[config.mk]
export PLATFORM = asap7
export DESIGN_NAME = hamming_secded_stream_dec
export DESIGN_NICKNAME = d
export VERILOG_FILES = /design/src/rtl/hamming_secded_stream_dec.sv
export SDC_FILE = /design/constraint.sdc
export NUM_CORES = 1
export LEC_CHECK = 0
export BUFFER_PORTS_ARGS = -buffer_cell BUFx2_ASAP7_75t_R
export CAP_MARGIN = 20
export CELL_PAD_IN_SITES_DETAIL_PLACEMENT = 0
export CELL_PAD_IN_SITES_GLOBAL_PLACEMENT = 1
export CORE_ASPECT_RATIO = 1.1
export CORE_MARGIN = 1.2
export CORE_UTILIZATION = 40
export CORNER = TC
export DETAILED_ROUTE_END_ITERATION = 10
export HOLD_SLACK_MARGIN = 8.0
export PLACE_DENSITY_LB_ADDON = 0.2
export SLEW_MARGIN = 20
export SYNTH_ARGS = -nofsm -noshare
export SYNTH_HDL_FRONTEND = slang
export SYNTH_SLANG_ARGS = --single-unit
[constraint.sdc]
# times in ps, capacitances in fF
create_clock -name clk -period 370 [get_ports clk]
set_input_delay 74 -clock clk [delete_from_list [all_inputs] [get_ports clk]]
set_output_delay 74 -clock clk [all_outputs]
set_load 0.5 [all_outputs]
[src/rtl/hamming_secded_stream_dec.sv]
// Purpose: streaming SECDED (extended Hamming) decoder with optional single-bit correction and saturating error counters.
// Latency: 2 cycles from accept to out_valid (syndrome stage, then classify/correct stage).
// Backpressure: valid/ready on both sides; in_ready drops only when both stages are full and out_ready is low.
module hamming_secded_stream_dec #(
  parameter int DATA_W = 4,
  parameter int CNT_W  = 16,
  // Smallest r with 2^r >= DATA_W+r+1, written out for the legal 4..57 range.
  localparam int PAR_W  = (DATA_W <= 4) ? 3 : (DATA_W <= 11) ? 4 : (DATA_W <= 26) ? 5 : 6,
  localparam int CODE_W = DATA_W + PAR_W + 1
) (
  input  logic              clk,
  input  logic              rst_n,
  input  logic              in_valid,
  output logic              in_ready,
  input  logic [CODE_W-1:0] code_in,
  input  logic              correct_en,
  output logic              out_valid,
  input  logic              out_ready,
  output logic [DATA_W-1:0] data_out,
  output logic              single_error,
  output logic              double_error,
  output logic [PAR_W:0]    err_pos,
  input  logic              cnt_clr,
  output logic [CNT_W-1:0]  single_cnt,
  output logic [CNT_W-1:0]  double_cnt
);

  // Highest real Hamming position; syndromes above it cannot be a single error.
  localparam logic [PAR_W:0] LAST_POS = (PAR_W+1)'(CODE_W - 1);
  // Reported position for an error on the overall parity bit (code_in[0]).
  localparam logic [PAR_W:0] OVR_POS  = {1'b1, {PAR_W{1'b0}}};

  // Hamming position of the k-th data bit (k-th non-power-of-two position).
  function automatic int data_pos(input int k);
    int n;
    int res;
    n   = 0;
    res = 0;
    for (int j = 3; j < CODE_W; j++) begin
      if ((j & (j - 1)) != 0) begin
        if (n == k) res = j;
        n++;
      end
    end
    return res;
  endfunction

  // Stage 1 state: only the data bits of the codeword are kept, since the
  // parity bits are fully consumed by the syndrome and overall parity.
  logic              s1_vld;
  logic [DATA_W-1:0] s1_data;
  logic              s1_cen;
  logic [PAR_W-1:0]  s1_syn;
  logic              s1_ovr;

  logic [PAR_W-1:0]  syn_c;
  logic              ovr_c;
  logic [DATA_W-1:0] raw_c;
  logic [DATA_W-1:0] dec_data;

  logic              s2_adv;
  logic              xfer;
  logic              syn_nz;
  logic              syn_big;
  logic              single_c;
  logic              double_c;
  logic              fix_en;
  logic [PAR_W:0]    pos_c;

  assign s2_adv   = !out_valid || out_ready;
  assign in_ready = !(s1_vld && out_valid && !out_ready);
  assign xfer     = out_valid && out_ready;

  // Syndrome: bit i is the parity of all positions whose index has bit i set.
  always_comb begin
    syn_c = '0;
    for (int j = 1; j < CODE_W; j++) begin
      for (int i = 0; i < PAR_W; i++) begin
        if (((j >> i) & 1) != 0) syn_c[i] = syn_c[i] ^ code_in[j];
      end
    end
  end

  assign ovr_c = ^code_in;

  // Data bit gather and (optional) correction: a data bit flips only when the
  // syndrome names its own position.
  for (genvar k = 0; k < DATA_W; k++) begin : g_data
    localparam int P = data_pos(k);
    assign raw_c[k]    = code_in[P];
    assign dec_data[k] = s1_data[k] ^ (fix_en && (s1_syn == PAR_W'(P)));
  end

  // Classify the stage-1 word into none / single / double.
  always_comb begin
    syn_nz   = |s1_syn;
    syn_big  = {1'b0, s1_syn} > LAST_POS;
    single_c = s1_ovr && !syn_big;
    double_c = (syn_nz && !s1_ovr) || (s1_ovr && syn_big);
    fix_en   = single_c && s1_cen;
    pos_c    = '0;
    if (single_c) pos_c = syn_nz ? {1'b0, s1_syn} : OVR_POS;
  end

  // Stage 1 register: loads whenever there is room, otherwise holds.
  always_ff @(posedge clk or negedge rst_n) begin
    if (!rst_n) begin
      s1_vld  <= 1'b0;
      s1_data <= '0;
      s1_cen  <= 1'b0;
      s1_syn  <= '0;
      s1_ovr  <= 1'b0;
    end else if (in_ready) begin
      s1_vld <= in_valid;
      if (in_valid) begin
        s1_data <= raw_c;
        s1_cen  <= correct_en;
        s1_syn  <= syn_c;
        s1_ovr  <= ovr_c;
      end
    end
  end

  // Stage 2 register: output slot, frozen while the result is not taken.
  always_ff @(posedge clk or negedge rst_n) begin
    if (!rst_n) begin
      out_valid    <= 1'b0;
      data_out     <= '0;
      single_error <= 1'b0;
      double_error <= 1'b0;
      err_pos      <= '0;
    end else if (s2_adv) begin
      out_valid <= s1_vld;
      if (s1_vld) begin
        data_out     <= dec_data;
        single_error <= single_c;
        double_error <= double_c;
        err_pos      <= pos_c;
      end
    end
  end

  // Error counters: count per transferred result, saturate, clear wins.
  always_ff @(posedge clk or negedge rst_n) begin
    if (!rst_n) begin
      single_cnt <= '0;
      double_cnt <= '0;
    end else if (cnt_clr) begin
      single_cnt <= '0;
      double_cnt <= '0;
    end else if (xfer) begin
      if (single_error && (single_cnt != '1)) single_cnt <= single_cnt + 1'b1;
      if (double_error && (double_cnt != '1)) double_cnt <= double_cnt + 1'b1;
    end
  end

endmodule
==> flow_summary.json, run 1 <==
{
  "port_buffers": 57,
  "fmax_mhz": 3210,
  "finalNonFillerCells": 482,
  "row_count": 39,
  "cap_violations": 0,
  "wl_m2_um": 310,
  "cts_root_buffer": "BUFx2",
  "status": "finished clean",
  "critPathMaxFanout": 7,
  "p_sw_mw": 0.115,
  "synth_comb_area_leader": "simple AND/OR/NAND/NOR gates",
  "peakVddDrop_mv": 2.13,
  "arrival_ps": 238,
  "worst_slack_ps": 58.3,
  "yosys.cell_types.count": 30,
  "period_share": 0.842,
  "fin_crit_ps": 312,
  "pre_cts_slack_ps": 71.6,
  "dp_hpwl_um": 632,
  "synthTopCellsByArea": "DFFASRHQNx1, INVx1, XNOR2x2",
  "hold_viol": 0,
  "via_per_inst": 6.15,
  "ctsHoldBuffers": 0,
  "die_x_um": 12.2,
  "io_pins": 58,
  "syn_inst": 292,
  "m4_length_um": 60,
  "pwr-share-comb": 0.281,
  "drt_wl_total_um": 824,
  "drv_slew": 0,
  "cp.required_ps": 296,
  "powerDensity_nw_per_um2": 6320,
  "synthTopCellsByCount": "DFFASRHQNx1, INVx1, AO21x1",
  "clock_latency_ps": 60,
  "dr_total_vias": 2963,
  "wl_per_cell_um": 1.71,
  "p_leak_nw": 35.4,
  "syn_area_sq_um": 42.4,
  "dp.cells": 472,
  "finalClockSkew_ps": 7.29,
  "p_int_mw": 0.212,
  "start_util": 0.414,
  "drive_above_1_share": 0.312,
  "grt_use_total": 0.0629,
  "area_growth_syn_to_layout_pct": 22.0,
  "grt-ovfl-total": 0,
  "synthSimpleGateAreaFrac": 0.221,
  "setup_viol": 0,
  "power_frac_clock": 0.254,
  "whs_ps": 13.7,
  "rsz0062_at_grt": "false",
  "utilization": 0.505,
  "finalPower_mw": 0.327,
  "numCtsBuffers": 5,
  "grt_pass1_wl_um": 1320,
  "placed_area_sq_um": 50.5,
  "tightest_slew_ps": 88.4,
  "start_kind": "register",
  "finalSetupTns_ps": 0,
  "synthArstFlopShare": 1.00,
  "crit_chain": "OR3x1, BUFx2",
  "synth_top_cell_by_area": "DFFASRHQNx1",
  "clockBufferDepth": 2,
  "grt_pass1_vias": 2816,
  "crit_path_top_delay_cell": "DFFASRHQNx1",
  "fin_nets": 417,
  "antenna_cells": 0,
  "power_frac_seq": 0.465,
  "drc": 0,
  "dr.first_iter.drc_count": 59,
  "ys_seq_area_frac": 0.474,
  "cts_tree": "done",
  "dieArea_sq_um": 161,
  "worst_hold_path_type": "in -> async",
  "synth_top_area_share": 0.474,
  "first_pass_iters": 4,
  "cts.reportedPaths.clkPinSlew_ps": 50,
  "synthAdderAreaFrac": 0,
  "ctsResizeCount": 0,
  "final_cell_area_sq_um": 51.7,
  "crit_path_max_incr_delay_ps": 89,
  "postCtsSetupBuffers": 0,
  "maxSlewHeadroom": 0.724,
  "core_area_sq_um": 102,
  "synth_warnings": 1,
  "crit_type": "reg -> out",
  "p_sw_frac": 0.351,
  "ant_nets": 0,
  "crit_path_end_kind": "output port",
  "synthXorXnorAreaFrac": 0.0878,
  "cts_max_level": 2,
  "numClockSinks": 53,
  "place_congestion": 0.556,
  "fp.dieH_um": 13.2,
  "synth_compound_area_frac": 0.144,
  "ys_seq_elements": 53,
  "postSynthAreaPerCell_sq_um": 0.145,
  "m3_length_um": 422,
  "synthFlopType": "DFFASRHQNx1",
  "grt_max_degree": 54,
  "fillCellCount": 583
}
-- path summary, 6_finish.rpt --
| check | startpoint | end | slack, ps | depth (start not counted) |
|---|---|---|---|---|
| min | rst_n | single_cnt[14]$_DFFE_PN0P_ | 14 | 1 |
| min in group clk | out_ready | out_valid$_DFFE_PN0P_ | 23 | 2 |
| max in group asynchronous | rst_n | double_cnt[14]$_DFFE_PN0P_ | 256 | 3 |
| max reg2reg | single_cnt[2]$_DFFE_PN0P_ | single_cnt[4]$_DFFE_PN0P_ | 66 | 5 |
| max | out_valid$_DFFE_PN0P_ | in_ready | 58 | 2 |
| min reg2reg | err_pos[1]$_DFFE_PN0P_ | err_pos[1]$_DFFE_PN0P_ | 54 | 1 |
-- logic make-up after synthesis --
logic type      after synthesis
compound gates               56
xor+xnor                     23
buf+inv                      62
flops                        53
other cells                   1
simple gates                 97
-- power by group through the flow --
stage / Clock, mW / Combinational (mW) / Sequential (mW)
floorplan: 0 / 0.0663 / 0.154
global placement: 0 / 0.0908 / 0.156
detailed placement: 0 / 0.0913 / 0.157
CTS: 0.0842 / 0.0916 / 0.152
global route: 0.0894 / 0.0978 / 0.153
finish: 0.0831 / 0.0917 / 0.152
-- routing by layer --
layer  global-route usage  up-vias  share of wire
M2                  0.128     1660           0.38
M7                      0        -              0
M3                  0.134      129           0.51
M5                 0.0200        0          0.038
M6                      0        0              0
M1                      -     1134              -
M4                 0.0237       40          0.073
-- state kept, by name (all words and copies together) (netlist names), 3 cells and up --
name        count
data_out        4
single_cnt     16
double_cnt     16
s1_data         4
s1_syn          3
err_pos         4
-- critical path, delay by kind of cell (launching register included) --
family / cells / cell delay (ps)
buf+inv: 1 / 30
simple gates: 1 / 57
flops: 1 / 89
-- cells in the final DEF, fill, tap and decap left out, types with 7 or more instances in the layout --
cell type     n
AND2x2       12
AND3x1       14
XOR2x2        7
OAI21x1      12
TIEHIx1      53
AO21x1       21
BUFx2        62
INVx1        53
NOR2x1       14
XNOR2x2      14
DFFASRHQNx1  53
OR5x1         8
OA21x2       10
OR4x1        11
OR3x1        17
-- final cells by class --
| cell class | count | area, sq um | share of cell area |
|---|---|---|---|
| multi-input cells | 176 | 19.2 | 0.371 |
| tie cells | 53 | 2.32 | 0.0449 |
| inverters | 53 | 2.32 | 0.0449 |
| clock inverters | 2 | 0.146 | 0.00282 |
| clock buffers | 6 | 0.569 | 0.0110 |
| well taps | 78 | 2.27 | 0.0440 |
| repair buffers | 61 | 4.80 | 0.0928 |
| flip-flops and latches | 53 | 20.1 | 0.389 |
No activity file was read; power rests on OpenSTA's default activity.
==> run 2: changes to the inputs <==
--- a/config.mk
+++ b/config.mk
@@ -5,6 +5,7 @@
 export SDC_FILE = /design/constraint.sdc
 export NUM_CORES = 1
 export LEC_CHECK = 0
+export ABC_AREA = 1
 export BUFFER_PORTS_ARGS = -buffer_cell BUFx2_ASAP7_75t_R
 export CAP_MARGIN = 20
 export CELL_PAD_IN_SITES_DETAIL_PLACEMENT = 0
==> constraint.sdc (replaced) <==
# times in ps, capacitances in fF
create_clock -name clk -period 300 [get_ports clk]
set_input_delay 60 -clock clk [delete_from_list [all_inputs] [get_ports clk]]
set_output_delay 60 -clock clk [all_outputs]
set_load 0.5 [all_outputs]
==> run 2 against run 1 <==
  * Critical path depth is 5 higher
  * Final cell count increased by 28%
  * Combinational power grew 66%
  * Register-to-register slack worse by 52 ps
  * Via count increased by 20%
  * Wire length grew 21%
  * Clock-buffer cell count is 1 higher
  * Sequential share of layout area shrank 7.3 points
  * Clock skew fell by 3.6 ps
  * Critical endpoint is now double_cnt[2]$_DFFE_PN0P_
  * Worst hold slack improved by 2.5 ps
==> flow_summary.json, run 2 <==
{
  "status": "finished clean",
  "mostFrequentLayoutCells": "NAND2x1, NOR2x1, INVx1, BUFx2",
  "clock_latency_ps": 60,
  "crit_type": "reg -> reg",
  "fin_nets": 540,
  "start_kind": "register",
  "rsz0062_at_grt": "false",
  "antenna_cells": 0,
  "grt-ovfl-total": 0,
  "grt_use_total": 0.0646,
  "synthFlopType": "DFFASRHQNx1",
  "pre_cts_slack_ps": 8.82,
  "ys_seq_elements": 53,
  "p_leak_nw": 45.2,
  "syn_inst": 397,
  "synthTopCellsByCount": "NAND2x1, NOR2x1, INVx1",
  "worst_slack_ps": 14.6,
  "ys_seq_area_frac": 0.382,
  "worst_hold_path_type": "in -> async",
  "maxSlewHeadroom": 0.696,
  "peakVddDrop_mv": 2.95,
  "core_area_sq_um": 129,
  "dieArea_sq_um": 192,
  "whs_ps": 16.2,
  "grt_max_degree": 54,
  "die_x_um": 13.3,
  "yosysMostFrequentCell": "NAND2x1",
  "final_common_cell": "NAND2x1",
  "finalSetupTns_ps": 0,
  "synthTopCellsByArea": "DFFASRHQNx1, NAND2x1, NOR2x1",
  "first_pass_iters": 2,
  "grt_pass1_wl_um": 1630,
  "ctsHoldBuffers": 0,
  "io_pins": 58,
  "arrival_ps": 330,
  "ant_nets": 0,
  "m3_length_um": 514,
  "hold_viol": 0,
  "area_growth_syn_to_layout_pct": 21.0,
  "period_share": 0.951,
  "start_util": 0.408,
  "wl_per_cell_um": 1.62,
  "wl_m2_um": 389,
  "via_per_inst": 5.80,
  "drc": 0,
  "cts_root_buffer": "BUFx4",
  "critPathMaxFanout": 7,
  "crit_path_end_kind": "register",
  "postCtsSetupBuffers": 0,
  "numClockSinks": 53,
  "placed_area_sq_um": 62.3,
  "grt_pass1_vias": 3382,
  "cap_violations": 0,
  "synth_warnings": 1,
  "finalNonFillerCells": 615,
  "drv_slew": 0,
  "highest_layer": "M5",
  "dp_hpwl_um": 785,
  "yosys.cell_types.count": 31,
  "powerDensity_nw_per_um2": 7340,
  "cts_max_level": 2,
  "dr_total_vias": 3568,
  "finalClockSkew_ps": 3.67,
  "fin_crit_ps": 285,
  "synth_top_area_share": 0.382,
  "drive_above_1_share": 0.250,
  "numCtsBuffers": 5,
  "m4_length_um": 61,
  "dp.cells": 603,
  "cts_tree": "done",
  "synthArstFlopShare": 1.00,
  "tightest_slew_ps": 97.4,
  "row_count": 44,
  "syn_area_sq_um": 52.6,
  "port_buffers": 57,
  "setup_viol": 0,
  "fmax_mhz": 3500,
  "ctsResizeCount": 0,
  "fp.dieH_um": 14.4,
  "dr.first_iter.drc_count": 37,
  "cts.reportedPaths.clkPinSlew_ps": 30,
  "clockBufferDepth": 2,
  "final_cell_area_sq_um": 63.7,
  "drt_wl_total_um": 995,
  "postSynthAreaPerCell_sq_um": 0.133,
  "synth_top_cell_by_area": "DFFASRHQNx1",
  "cp.required_ps": 345,
  "place_congestion": 0.533,
  "top_regs": "double_cnt x16, single_cnt x16"
}
==> run 2: changes by cell type in the layout (fill, tap and decap cells not counted), sizes merged, moves of 9 or more <==
cell / before / now
AOI21: 4 / 27
OA21: 10 / 1
BUF: 67 / 87
AND3: 15 / 5
INV: 55 / 64
OR3: 17 / 5
XOR2: 7 / 19
NAND2: 6 / 67
XNOR2: 16 / 5
NOR2: 14 / 67
OAI21: 12 / 25
OR4: 13 / 2
NAND3: 1 / 12
==> run 2: worst paths after layout <==
path / depth (start not counted) / slack (ps) / from / endpoint
min in group clk: 2 / 17 / correct_en / s1_cen$_DFFE_PN0P_
worst max-delay path: 7 / 15 / double_cnt[1]$_DFFE_PN0P_ / double_cnt[2]$_DFFE_PN0P_
worst min-delay path: 2 / 16 / rst_n / single_cnt[13]$_DFFE_PN0P_
worst min register to register: 1 / 56 / double_error$_DFFE_PN0P_ / double_error$_DFFE_PN0P_
worst max register to register: 7 / 15 / double_cnt[1]$_DFFE_PN0P_ / double_cnt[2]$_DFFE_PN0P_
max in group asynchronous: 2 / 249 / rst_n / s1_data[1]$_DFFE_PN0P_
==> run 2: cell families (layout without fill, tap and decap cells) <==
| logic type | after synthesis | in the layout | share of synthesized area |
|---|---|---|---|
| other cells | 1 | 53 | 0.000831 |
| simple gates | 173 | 173 | 0.317 |
| buf+inv | 73 | 151 | 0.0759 |
| flops | 53 | 53 | 0.382 |
| xor+xnor | 24 | 24 | 0.0734 |
| compound gates | 73 | 73 | 0.151 |
==> run 2: cell type report <==
class / count / area, sq um
Tie cell: 53 / 2.32
Fill cell: 765 / 65.3
Sequential cell: 53 / 20.1
Clock inverter: 1 / 0.102
Inverter: 63 / 2.86
Tap cell: 88 / 2.57
Timing Repair Buffer: 80 / 6.34
Clock buffer: 7 / 0.889
Multi-Input combinational cell: 270 / 28.5
==> run 2: per-stage QoR <==
stage,util,power [mW]
CTS,0.491,0.471
global route,0.494,0.489
finish,0.494,0.468
floorplan,-,0.306
detailed placement,0.483,0.345
global placement,0.483,0.344
==> run 2: where the power goes <==
group / switching, mW / total (mW) / internal, mW
combinational: 0.0850 / 0.152 / 0.0669
clock: 0.0692 / 0.127 / 0.0577
sequential: 0.0201 / 0.189 / 0.169
total: 0.174 / 0.468 / 0.293
==> run 2: worst max-delay path, stage by stage, from the launching register on <==
cell and delay (ps):
DFFASRHQNx1 78, NOR2x2 25, NAND2x2 27, NOR2x2 27, AOI21x1 47, BUFx3 39, AOI21x1 13, NOR2x1 14
==> run 2: routing by layer <==
layer,up-vias,global-route usage
M1,1426,-
M2,1964,0.143
M3,138,0.134
M4,40,0.0178
M5,0,0.0189
M6,0,0
M7,-,0
==> run 3: changes to the inputs <==
--- a/config.mk
+++ b/config.mk
@@ -11,7 +11,7 @@
 export CELL_PAD_IN_SITES_DETAIL_PLACEMENT = 0
 export CELL_PAD_IN_SITES_GLOBAL_PLACEMENT = 1
 export CORE_ASPECT_RATIO = 1.1
-export CORE_MARGIN = 1.2
+export CORE_MARGIN = 2.5
 export CORE_UTILIZATION = 40
 export CORNER = TC
 export DETAILED_ROUTE_END_ITERATION = 10
==> run 3 against run 2 <==
  * Wire length up 7.0%
  * Die area up 41%
  * First-iteration DRC count down 5.4%
  * Clock skew up 0.94 ps
  * Via count down 0.98%
  * Global-route usage down 1.6 points
  * Sequential share of layout area up 0.20 points
  * Final cell count down 0.81%
  * Design area down 0.64%
  * Non-clock buffer count down 3
  * Largest cell class unchanged
  * Critical endpoint is now single_cnt[1]$_DFFE_PN0P_
  * Fmax down 0.50%
==> flow_summary.json, run 3 (synthesized netlist as in run 2, its figures left out) <==
{
  "grt_pass1_wl_um": 1690,
  "cts_root_buffer": "BUFx4",
  "hold_viol": 0,
  "clockBufferDepth": 2,
  "cts_max_level": 2,
  "peakVddDrop_mv": 3.09,
  "dr_total_vias": 3533,
  "power_frac_clock": 0.251,
  "grt_pass1_vias": 3350,
  "rsz0062_at_grt": "false",
  "arrival_ps": 328,
  "clock_latency_ps": 60,
  "cp.required_ps": 341,
  "core_area_sq_um": 126,
  "fin_nets": 537,
  "postCtsSetupBuffers": 0,
  "cts.reportedPaths.clkPinSlew_ps": 30,
  "worst_hold_path_type": "in -> async",
  "ctsHoldBuffers": 0,
  "grt_use_total": 0.0483,
  "period_share": 0.956,
  "start_util": 0.418,
  "pwr-share-comb": 0.332,
  "ant_nets": 0,
  "setup_viol": 0,
  "m3_usage": 0.0993,
  "fp.dieH_um": 17.0,
  "numClockSinks": 53,
  "whs_ps": 13.4,
  "grt_max_degree": 29,
  "mostFrequentLayoutCells": "NAND2x1, NOR2x1, INVx1, BUFx2",
  "antenna_cells": 0,
  "final_common_cell": "NAND2x1",
  "status": "finished clean",
  "drc": 0,
  "finalClockSkew_ps": 4.61,
  "dieArea_sq_um": 271,
  "powerDensity_nw_per_um2": 7180,
  "gr-max-usage-layer": "M2",
  "via_per_inst": 5.79,
  "grt-ovfl-total": 0,
  "start_kind": "register",
  "maxSlewHeadroom": 0.627,
  "dp_hpwl_um": 864,
  "p_int_mw": 0.279,
  "port_buffers": 57,
  "crit_type": "reg -> reg",
  "grt_use_m2": 0.0999,
  "fin_crit_ps": 287,
  "fmax_mhz": 3490,
  "die_x_um": 15.9,
  "tightest_slew_ps": 120,
  "finalSetupTns_ps": 0,
  "critPathMaxFanout": 19,
  "power_frac_seq": 0.416,
  "drt_wl_total_um": 1070,
  "first_pass_iters": 3,
  "top_regs": "double_cnt x16, single_cnt x16",
  "row_count": 43,
  "wl_per_cell_um": 1.75,
  "ctsResizeCount": 0,
  "p_sw_frac": 0.386,
  "place_congestion": 0.547,
  "io_pins": 58,
  "numCtsBuffers": 5,
  "p_leak_nw": 44.5,
  "p_sw_mw": 0.175,
  "m4_usage": 0.0198,
  "drv_slew": 0,
  "cap_violations": 0,
  "area_growth_syn_to_layout_pct": 20.2,
  "drive_above_1_share": 0.246,
  "dr.first_iter.drc_count": 35,
  "cts_tree": "done",
  "crit_path_end_kind": "register"
}
-- run 3: layer usage --
layer,wire length (um),vias up,part of all wire
M1,-,1419,-
M2,396,1935,0.37
M3,532,138,0.50
M4,86,41,0.081
M5,49,0,0.046
M6,0,0,0
M7,0,-,0
-- run 3: final timing paths --
kind                                      startpoint                   endpoint  slack (ps)  cells past startpoint
max                        single_cnt[0]$_DFFE_PN0P_  single_cnt[1]$_DFFE_PN0P_          13                      8
max reg2reg                single_cnt[0]$_DFFE_PN0P_  single_cnt[1]$_DFFE_PN0P_          13                      8
min in group clk                          correct_en         s1_cen$_DFFE_PN0P_          16                      2
min                                            rst_n    data_out[0]$_DFFE_PN0P_          13                      1
max in group asynchronous                      rst_n  double_cnt[8]$_DFFE_PN0P_         198                      2
min reg2reg                  data_out[1]$_DFFE_PN0P_    data_out[1]$_DFFE_PN0P_          55                      1
-- run 3: critical path, cell delays in order (launching register included) --
cell         delay [ps]
DFFASRHQNx1          84
NOR2x2               19
NAND2x1              19
NOR2x2               27
AOI21x1              18
BUFx6f               31
NOR2x2               25
INVx3                23
OAI21x1              17
-- run 3: through the flow --
step	power, mW	setup WS [ps]	cells	utilization	cell area (sq um)
final	0.455	13.2	610	0.502	63.3
after detailed placement	0.347	10.5	602	0.495	62.4
after global routing	0.474	0.141	610	0.502	63.3
after floorplan	0.306	10.3	449	-	54.9
after CTS	0.460	11.6	610	0.502	63.3
after global placement	0.346	15.3	602	0.495	62.4
-- run 3: cell type report --
class | instances | area, sq um
clock inverters | 2 | 0.160
fillers | 705 | 62.7
flip-flops and latches | 53 | 20.1
multi-input cells | 270 | 28.5
tie cells | 53 | 2.32
clock buffers | 6 | 0.685
repair buffers | 77 | 6.14
well taps | 86 | 2.51
inverters | 63 | 2.86
-- run 3: power groups by stage --
stage                     clock network [mW]  registers (mW)  logic, mW
final                                  0.114           0.189      0.151
after CTS                              0.117           0.189      0.154
after global placement                     0           0.194      0.152
after floorplan                            0           0.193      0.112
after global routing                   0.123           0.191      0.160
after detailed placement                   0           0.194      0.153
